**config.mk**
```make
export PLATFORM = asap7
export DESIGN_NAME = receiver_controller
export DESIGN_NICKNAME = d
export VERILOG_FILES = /design/src/rtl/receiver_controller.sv
export SDC_FILE = /design/constraint.sdc
export NUM_CORES = 1
export LEC_CHECK = 0
export BUFFER_PORTS_ARGS = -buffer_cell BUFx2_ASAP7_75t_R
export CAP_MARGIN = 40
export CORE_AREA = 1 1 10.6 15.5
export CORNER = BC
export CTS_CLUSTER_SIZE = 8
export DETAILED_ROUTE_END_ITERATION = 10
export DIE_AREA = 0 0 11.6 16.5
export HOLD_SLACK_MARGIN = 12.0
export PLACE_DENSITY_LB_ADDON = 0.08
export SYNTH_ARGS = -nofsm -noshare
export SYNTH_HDL_FRONTEND = slang
export SYNTH_SLANG_ARGS = --single-unit
```
**constraint.sdc**
```tcl
# times in ps, capacitances in fF
create_clock -name clk_i -period 500 [get_ports clk_i]
set_clock_uncertainty 15 [all_clocks]
set_input_delay 50 -clock clk_i [delete_from_list [all_inputs] [get_ports clk_i]]
set_output_delay 50 -clock clk_i [all_outputs]
set_load 10 [all_outputs]
```
**src/rtl/receiver_controller.sv**
```systemverilog
// Receive-side byte capture: stores UART RX bytes in a ring buffer and lets the
// board keys browse the stored slots while status flags track overflow and framing errors.
module receiver_controller #(
   parameter int unsigned DEPTH = 8,
   parameter int unsigned IDX_W = 3
) (
   input  logic             clk_i,
   input  logic             rst_i,
   input  logic [7:0]       rx_data_i,
   input  logic             rx_valid_i,
   input  logic             rx_err_i,
   input  logic             s3_i,
   input  logic             s0_i,
   input  logic             s4_i,
   input  logic             s1_i,
   input  logic             s2_i,
   output logic [7:0]       view_data_o,
   output logic [IDX_W-1:0] view_index_o,
   output logic [IDX_W:0]   count_o,
   output logic             new_flag_o,
   output logic             overflow_o,
   output logic             frame_err_o
);

   localparam logic [IDX_W:0]   FullCnt = (IDX_W + 1)'(DEPTH);
   localparam logic [IDX_W-1:0] IdxOne  = IDX_W'(1);
   localparam logic [IDX_W:0]   CntOne  = (IDX_W + 1)'(1);

   logic [7:0]       ram_q [DEPTH];
   logic [7:0]       view_data_q;
   logic [IDX_W-1:0] wr_ptr_q, wr_ptr_d;
   logic [IDX_W-1:0] view_index_q, view_index_d;
   logic [IDX_W:0]   count_q, count_d;
   logic             follow_q, follow_d;
   logic             new_flag_q, new_flag_d;
   logic             overflow_q, overflow_d;
   logic             frame_err_q, frame_err_d;
   logic [4:0]       key_prev_q;
   logic [4:0]       keys, press;
   logic             s0_press, s1_press, s2_press, s3_press, s4_press;
   logic             write_en;

   assign keys  = {s4_i, s3_i, s2_i, s1_i, s0_i};
   assign press = keys & ~key_prev_q;
   assign {s4_press, s3_press, s2_press, s1_press, s0_press} = press;

   // Clear wins over a simultaneous byte; that byte is dropped.
   assign write_en = rx_valid_i & ~s2_press;

   always_comb begin
      wr_ptr_d     = wr_ptr_q;
      view_index_d = view_index_q;
      count_d      = count_q;
      follow_d     = follow_q;
      new_flag_d   = new_flag_q;
      overflow_d   = overflow_q;
      frame_err_d  = frame_err_q;

      // Sticky flags: an acknowledge clears, a same-edge set overrides it.
      if (s1_press) begin
         overflow_d  = 1'b0;
         frame_err_d = 1'b0;
      end
      if (rx_err_i) begin
         frame_err_d = 1'b1;
      end

      if (s2_press) begin
         wr_ptr_d     = '0;
         count_d      = '0;
         view_index_d = '0;
         new_flag_d   = 1'b0;
         follow_d     = 1'b1;
      end else begin
         if (write_en) begin
            wr_ptr_d = wr_ptr_q + IdxOne;
            if (count_q == FullCnt) begin
               overflow_d = 1'b1;
            end else begin
               count_d = count_q + CntOne;
            end
         end

         if (s4_press) begin
            follow_d     = 1'b1;
            new_flag_d   = 1'b0;
            view_index_d = wr_ptr_q - IdxOne;
         end else if (s3_press || s0_press) begin
            follow_d     = 1'b0;
            view_index_d = s3_press ? view_index_q + IdxOne : view_index_q - IdxOne;
            if (write_en) begin
               new_flag_d = 1'b1;
            end
         end else if (write_en) begin
            if (follow_q) begin
               view_index_d = wr_ptr_q;
            end else begin
               new_flag_d = 1'b1;
            end
         end
      end
   end

   always_ff @(posedge clk_i) begin
      if (rst_i) begin
         for (int unsigned i = 0; i < DEPTH; i++) begin
            ram_q[i] <= '0;
         end
         view_data_q  <= '0;
         wr_ptr_q     <= '0;
         view_index_q <= '0;
         count_q      <= '0;
         follow_q     <= 1'b1;
         new_flag_q   <= 1'b0;
         overflow_q   <= 1'b0;
         frame_err_q  <= 1'b0;
         // Keys held through reset must not register as presses.
         key_prev_q   <= '1;
      end else begin
         if (s2_press) begin
            for (int unsigned i = 0; i < DEPTH; i++) begin
               ram_q[i] <= '0;
            end
         end else if (write_en) begin
            ram_q[wr_ptr_q] <= rx_data_i;
         end
         view_data_q  <= ram_q[view_index_q];
         wr_ptr_q     <= wr_ptr_d;
         view_index_q <= view_index_d;
         count_q      <= count_d;
         follow_q     <= follow_d;
         new_flag_q   <= new_flag_d;
         overflow_q   <= overflow_d;
         frame_err_q  <= frame_err_d;
         key_prev_q   <= keys;
      end
   end

   assign view_data_o  = view_data_q;
   assign view_index_o = view_index_q;
   assign count_o      = count_q;
   assign new_flag_o   = new_flag_q;
   assign overflow_o   = overflow_q;
   assign frame_err_o  = frame_err_q;

endmodule

```
==> results.cfg, run 1 <==
[outcome]
status = finished, final reports clean

[layout]
layout_common_cells = INVx1, DFFHQNx1, AND3x1, BUFx2, NAND2x1
syn_to_final_growth_pct = 12.4
fin_util = 0.503
final_nets = 563
layout-drive-gt1-share = 0.290
antenna_cells = 0

[die]
die_area_sq_um = 191
ios = 35
start_util = 0.447
die_x_um = 11.6
rows = 53
fp.coreArea_sq_um = 137
die_h_um = 16.5

[clocking]
cts_tree = built
cts_made_buffers = 9
htreeDepth = 3
insertion_delay_ps = 49
cts-resized-gates = 0
clockRootBuffer = BUFx4
clk_pin_slew_ps = 21
clk_path_buf_depth = 2
cts.sinks = 91

[power]
power_leakage_nw = 45.3
ir_drop_mv = 2.85
p_total_uw = 598
power.density_mw_per_mm2 = 8700

[timing]
hold_violations = 0
report.final.slew_viol_count = 0
setup_tns_ps = 0
clock.fmax_mhz = 3300
rsz0062_at_grt = no
setup_viol = 0
fin_crit_ps = 303
worst_pin_slew_ps = 171
relSlewSlack = 0.465
min_period_over_period = 0.606

[worst_setup_path]
cp.required_ps = 435
cp-start-kind = flop
critPathKind = flop to primary output
cp_max_fo = 20
end_kind = primary output
crit_arrival_ps = 238

[placement]
port_buffers = 34
hpwl_um = 882
gp_congestion = 0.515

[drt]
vias = 4403
ant_nets = 0
wl_per_cell_um = 2.00
detail_route.first_pass.iterations = 4
wirelength_mm = 1.32
dr.first_iter.drc_count = 164
drc = 0
via_per_inst = 6.70

[yosys]
avgSynthCellArea_sq_um = 0.121
netlist_area_sq_um = 61.1
synth.net_count = 521
synth-seq-cells = 91
ys_top_cells_by_area = DFFHQNx1, AND3x1, OA211x2, INVx1, NAND2x1
yosys_warnings = 1
seq_area_frac_synth = 0.434
synth.top_cell.area_share = 0.434
synth_top_area_cell = DFFHQNx1
syn-instance-count = 504
synth_cell_types = 26

[global_route]
first_global_vias = 4077
grt_max_degree = 65
grt_use_total = 0.0858
grt_pass1_wl_mm = 2.04
overflow = 0

[job]
maxCapViolCount = 0

[hold_path]
hp-class = primary input to flop
-- stage by stage --
step / cell area, sq um / setup WS (ps) / hold slack (ps) / std cells
2_1_floorplan: 61.1 / 295 / 29.8 / 504
3_3_place_gp: 64.8 / 225 / 28.6 / 618
3_5_place_dp: 65.1 / 234 / 28.9 / 619
4_1_cts: 68.5 / 198 / 12.3 / 654
5_1_grt: 68.7 / 188 / 13.3 / 657
6_report: 68.7 / 197 / 16.0 / 657
-- registers in the layout, summed over array words and instances (netlist names) --
| name | count |
|---|---|
| key_prev_q | 5 |
| frame_err_o | 1 |
| count_o | 4 |
| overflow_o | 1 |
| follow_q | 1 |
| view_index_o | 3 |
| ram_q | 64 |
| new_flag_o | 1 |
| wr_ptr_q | 3 |
| view_data_o | 8 |
-- synth_stat cells --
| master | number |
|---|---|
| OAI21x1 | 2 |
| NOR2x1 | 4 |
| BUFx6f | 1 |
| OA211x2 | 35 |
| BUFx3 | 1 |
| AND2x2 | 8 |
| BUFx2 | 25 |
| AO32x1 | 12 |
| NAND2x1 | 43 |
| AO21x1 | 36 |
| AO221x1 | 1 |
| OR4x1 | 5 |
| AOI21x1 | 5 |
| AND3x1 | 77 |
| OR2x2 | 6 |
| XNOR2x2 | 4 |
| AO22x1 | 1 |
| AND4x1 | 3 |
| DFFHQNx1 | 91 |
| OA21x2 | 3 |
| OA31x2 | 1 |
| OR3x1 | 21 |
| INVx1 | 90 |
| OR3x2 | 3 |
| AOI22x1 | 1 |
| AO21x2 | 25 |
-- power by group --
group | total [mW] | internal, mW | leakage (nW) | switching, mW
sequential | 0.298 | 0.286 | 14.8 | 0.0121
combinational | 0.107 | 0.0470 | 28.8 | 0.0596
clock | 0.193 | 0.0930 | 1.70 | 0.100
-- final timing paths --
| check | cells after the start | slack, ps | end | start |
|---|---|---|---|---|
| min reg2reg | 2 | 29 | overflow_o | overflow_o |
| max | 2 | 197 | view_index_o[1] | view_index_o[1] |
| min | 3 | 16 | key_prev_q[2] | s2_i |
| max reg2reg | 5 | 237 | view_index_o[2] | view_index_o[1] |
-- worst max-delay path, cell delays in order (launching register included) --
cell and delay, ps:
DFFHQNx1 79, INVx1 60, BUFx2 42
-- layer usage --
metal / routed length, um / global-route usage / up-vias
M7: 0 / 0 / -
M6: 0 / 0 / 0
M5: 26 / 0.0212 / 0
M4: 83 / 0.0190 / 26
M3: 705 / 0.190 / 184
M2: 500 / 0.184 / 2408
M1: - / - / 1785
-- cell families (layout without fill, tap and decap cells) --
logic type / count (synthesis) / after routing / share of synthesized area
AND/OR/NAND/NOR: 170 / 170 / 0.246
XOR/XNOR: 4 / 4 / 0.0105
buffers and inverters: 117 / 164 / 0.0980
flip-flops: 91 / 91 / 0.434
AO/OA/AOI/OAI: 122 / 122 / 0.212
-- layout make-up --
| class | instances | area, sq um |
|---|---|---|
| clock buffer | 12 | 1.71 |
| inverter | 90 | 3.94 |
| sequential | 91 | 26.6 |
| multi-input combinational | 296 | 28.6 |
| tap | 106 | 3.09 |
| clock inverter | 4 | 0.335 |
| timing repair buffer | 58 | 4.49 |
| fill | 763 | 68.0 |
-- timing repair --
| item | in CTS | in global routing |
|---|---|---|
| hold buffers | 19 | 3 |
| setup buffers | 0 | 0 |
| endpoints found under the hold margin | 68 | 3 |
(Power assumes the default switching activity.)
==> run 2, diff against run 1 <==
clock period = 250 ps   (was 500 ps; I/O delays follow)
==> run 2 against run 1 <==
Net effect:
- die area is the same
- critical path depth grew 1
- via count grew 6.0%
==> results.cfg, run 2 (synthesis gave the netlist of run 1 again) <==
[timing]
min_period_over_period = 0.935
report.final.slew_viol_count = 0
clock.fmax_mhz = 4280
hold_violations = 0
relSlewSlack = 0.697
rsz0062_at_grt = no
worst_pin_slew_ps = 96.9
fin_crit_ps = 234
setup_viol = 0
setup_tns_ps = 0

[global_route]
grt_pass1_wl_mm = 2.12
grt_max_degree = 74
first_global_vias = 4323
grt_use_total = 0.0893
overflow = 0

[placement]
dp_cells = 624
port_buffers = 34
hpwl_um = 891
gp_congestion = 0.516

[layout]
regMostFlops = ram_q
multiInputGateArea_sq_um = 28.6
antenna_cells = 0
seq_area_sq_um = 26.6
layout.cells.non_filler = 698
largest_register_ffs = 64
syn_to_final_growth_pct = 17.2
final_nets = 604
mostFrequentLayoutCell = BUFx2
layout_common_cells = BUFx2, INVx1, DFFHQNx1, AND3x1, NAND2x1
layout-drive-gt1-share = 0.340
nFillCells = 786

[drt]
wl_per_cell_um = 1.97
via_per_inst = 6.69
ant_nets = 0
dr.first_iter.drc_count = 107
drc = 0
wirelength_mm = 1.38
detail_route.first_pass.iterations = 4
vias = 4667

[worst_setup_path]
end_kind = primary output
crit_arrival_ps = 194
critPathKind = flop to primary output
cp-start-kind = flop
cp_max_fo = 10
cp.required_ps = 210
r2r_setup_slack_ps = 35

[clocking]
insertion_delay_ps = 49
clockRootBuffer = BUFx4
cts_tree = built
clk_pin_slew_ps = 21
cts-resized-gates = 0
clk_path_buf_depth = 2
htreeDepth = 3
cts_made_buffers = 9
cts.sinks = 91

[power]
power_leakage_nw = 47.4
ir_drop_mv = 5.46
power.density_mw_per_mm2 = 16800

[die]
ios = 35
start_util = 0.447
die_h_um = 16.5
die_x_um = 11.6
rows = 53
fp.coreArea_sq_um = 137
die_area_sq_um = 191

[outcome]
status = finished, final reports clean

[job]
maxCapViolCount = 0

[hold_path]
hp-class = primary input to flop
-- run 2: cell count changes in the layout (fill, tap and decap cells not counted), sizes merged --
cell  previous run  this run
INV             94        92
BUF             70       113
-- run 2: layer usage --
metal / track usage / routed length (um) / share of wire
M5: 0.0229 / 26 / 0.019
M2: 0.188 / 516 / 0.38
M6: 0 / 0 / 0
M3: 0.202 / 746 / 0.54
M7: 0 / 0 / 0
M4: 0.0181 / 86 / 0.063
-- run 2: power by group --
part | internal [mW] | switching, mW | total, mW
Clock | 0.194 | 0.191 | 0.386
Combinational | 0.102 | 0.131 | 0.233
Sequential | 0.572 | 0.0161 | 0.589
-- run 2: worst paths after layout --
kind | start | cells past startpoint | endpoint
worst max-delay path | view_index_o[2] | 3 | view_index_o[2]
worst min-delay path | rx_valid_i | 4 | new_flag_o
worst min register to register | ram_q[3][2] | 2 | ram_q[3][2]
worst max register to register | wr_ptr_q[2] | 5 | ram_q[3][1]
-- run 2: critical path, cell delays in order (launching register included) --
cell and delay, ps:
DFFHQNx1 65, INVx1 22, BUFx3 23, BUFx2 30
-- run 2: final cells by class --
class                      instances  share of cell area
inverter                          90              0.0549
timing repair buffer              99               0.104
sequential                        91               0.370
clock buffer                      14              0.0264
multi-input combinational        296               0.399
clock inverter                     2             0.00203
tap                              106              0.0431
-- run 2: what timing repair did --
item | CTS | global route
setup buffers | 0 | 0
endpoints found under the setup margin | 0 | 0
endpoints found under the hold margin | 79 | 0
hold buffers | 58 | 0
-- run 2: metrics by stage --
stage | hold slack (ps) | power (mW) | setup WS [ps] | area, sq um | utilization
floorplan | 12.6 | 0.786 | 45.1 | 61.1 | -
global placement | 27.4 | 0.825 | 48.0 | 65.4 | 0.478
detailed placement | 27.7 | 0.825 | 46.6 | 65.4 | 0.478
CTS | 12.1 | 1.21 | 17.3 | 71.7 | 0.524
global route | 12.1 | 1.23 | 10.3 | 71.7 | 0.524
finish | 12.7 | 1.21 | 16.4 | 71.7 | 0.524
==> run 3, diff against run 2 <==
GPL_ROUTABILITY_DRIVEN = 0   (was not set)
SETUP_SLACK_MARGIN = 40.0   (was not set)
==> run 3 against run 2 <==
Net effect:
- design area is the same
- critical endpoint is now view_index_o[1]
- sequential share of layout area up 0.061 points
- largest cell class unchanged
- die area stayed put
- clock power hardly changed
- fmax is 14% higher
- critical path type unchanged
==> results.cfg, run 3 (synthesis gave the netlist of run 1 again) <==
[outcome]
status = finished, final reports clean

[timing]
whs_ps = 12.1
worst_pin_slew_ps = 93.9
rsz0062_at_grt = no
relSlewSlack = 0.707
hold_violations = 0
report.final.slew_viol_count = 0
fin_crit_ps = 204
setup_tns_ps = 0
clock.fmax_mhz = 4900
min_period_over_period = 0.816
setup_viol = 0
fin_ws_ps = 45.9

[die]
die_h_um = 16.5
die_x_um = 11.6
fp.coreArea_sq_um = 137
die_area_sq_um = 191
ios = 35
start_util = 0.447
rows = 53

[layout]
mostFrequentLayoutCell = INVx1
antenna_cells = 0
fin_util = 0.524
layout_common_cells = INVx1, BUFx2, DFFHQNx1, AND3x1, NAND2x1
layout-drive-gt1-share = 0.342
largest_register_ffs = 64
syn_to_final_growth_pct = 17.2
layout.cells.non_filler = 696
final_nets = 602
regMostFlops = ram_q
final_cell_area_sq_um = 71.7

[drt]
wirelength_mm = 1.37
dr.first_iter.drc_count = 92
ant_nets = 0
vias = 4598
via_per_inst = 6.61
wl_per_cell_um = 1.97
detail_route.first_pass.iterations = 4
drc = 0

[power]
power.density_mw_per_mm2 = 16900
p_seq_frac = 0.485
power_leakage_nw = 47.6
p_int_uw = 870
clkPwrFrac = 0.320
power_frac_comb = 0.195
switchingPower_uw = 340
ir_drop_mv = 5.47
sw_frac_of_total = 0.281
p_total_mw = 1.21

[worst_setup_path]
crit_top_cell = BUFx4f
crit_arrival_ps = 164
crit_family = buffers and inverters
reg2reg_from = wr_ptr_q[2]
cp_num_buf_inv = 3
critPathSlowestCell = DFFHQNx1
cp.required_ps = 210
critPathLaunch = view_index_o[1]
path_cells = INVx1 > BUFx4f > BUFx4f
critPathKind = flop to primary output
cpPeakStageDelay_ps = 48
cp_max_fo = 17
end_kind = primary output
cp-start-kind = flop

[clocking]
clk_pin_slew_ps = 22
cts_tree = built
clk_path_buf_depth = 2
htreeDepth = 3
cts_made_buffers = 9
clockRootBuffer = BUFx4
insertion_delay_ps = 49
cts.sinks = 91

[placement]
dp_cells = 624
dp_slack_ps = 46.6
port_buffers = 34
placed_area_sq_um = 65.4
hpwl_um = 891

[global_route]
grt_pass1_wl_mm = 2.12
grt_use_total = 0.0892
grt_max_degree = 74
first_global_vias = 4308
overflow = 0

[hold_path]
min_from = rx_valid_i
hp-class = primary input to flop

[job]
maxCapViolCount = 0
run 3: cell types whose count changed in the layout (fill, tap and decap cells not counted), sizes merged:
| cell | before | now |
|---|---|---|
| BUF | 113 | 111 |
run 3: layer usage:
| layer | GRT usage | wire (um) | vias to the layer above |
|---|---|---|---|
| M1 | - | - | 1863 |
| M2 | 0.188 | 529 | 2534 |
| M3 | 0.201 | 740 | 175 |
| M4 | 0.0181 | 75 | 26 |
| M5 | 0.0229 | 26 | 0 |
| M6 | 0 | 0 | 0 |
| M7 | 0 | 0 | - |
run 3: path summary, 6_finish.rpt:
kind                endpoint  slack (ps)  depth (start not counted)
min reg2reg       new_flag_o          31                          2
max reg2reg      ram_q[3][3]          48                          4
max          view_index_o[1]          46                          3
min               new_flag_o          12                          4
run 3: final cells by class:
cell class,count,area (sq um)
clock buffers,14,1.90
flip-flops and latches,91,26.6
inverters,90,3.94
repair buffers,97,7.39
clock inverters,2,0.146
well taps,106,3.09
multi-input cells,296,28.6
fillers,777,65.1
run 3: worst reg2reg max path: stages, from the launching register on:
cell and delay, ps:
DFFHQNx1 59, INVx1 32, OR4x1 36, NOR2x1 26, AO32x1 27
run 3: power groups by stage:
stage,sequential (mW),combinational [mW],clock [mW]
after detailed placement,0.611,0.215,0
after global routing,0.588,0.246,0.403
after global placement,0.610,0.215,0
after CTS,0.587,0.234,0.389
final,0.587,0.236,0.387
after floorplan,0.603,0.183,0
run 3: timing repair:
item,4_1_cts,5_1_grt
endpoints found under the setup margin,2,5
gates resized for setup,2,4
hold buffers,54,0
hold endpoints to repair,79,0
setup buffers,1,1
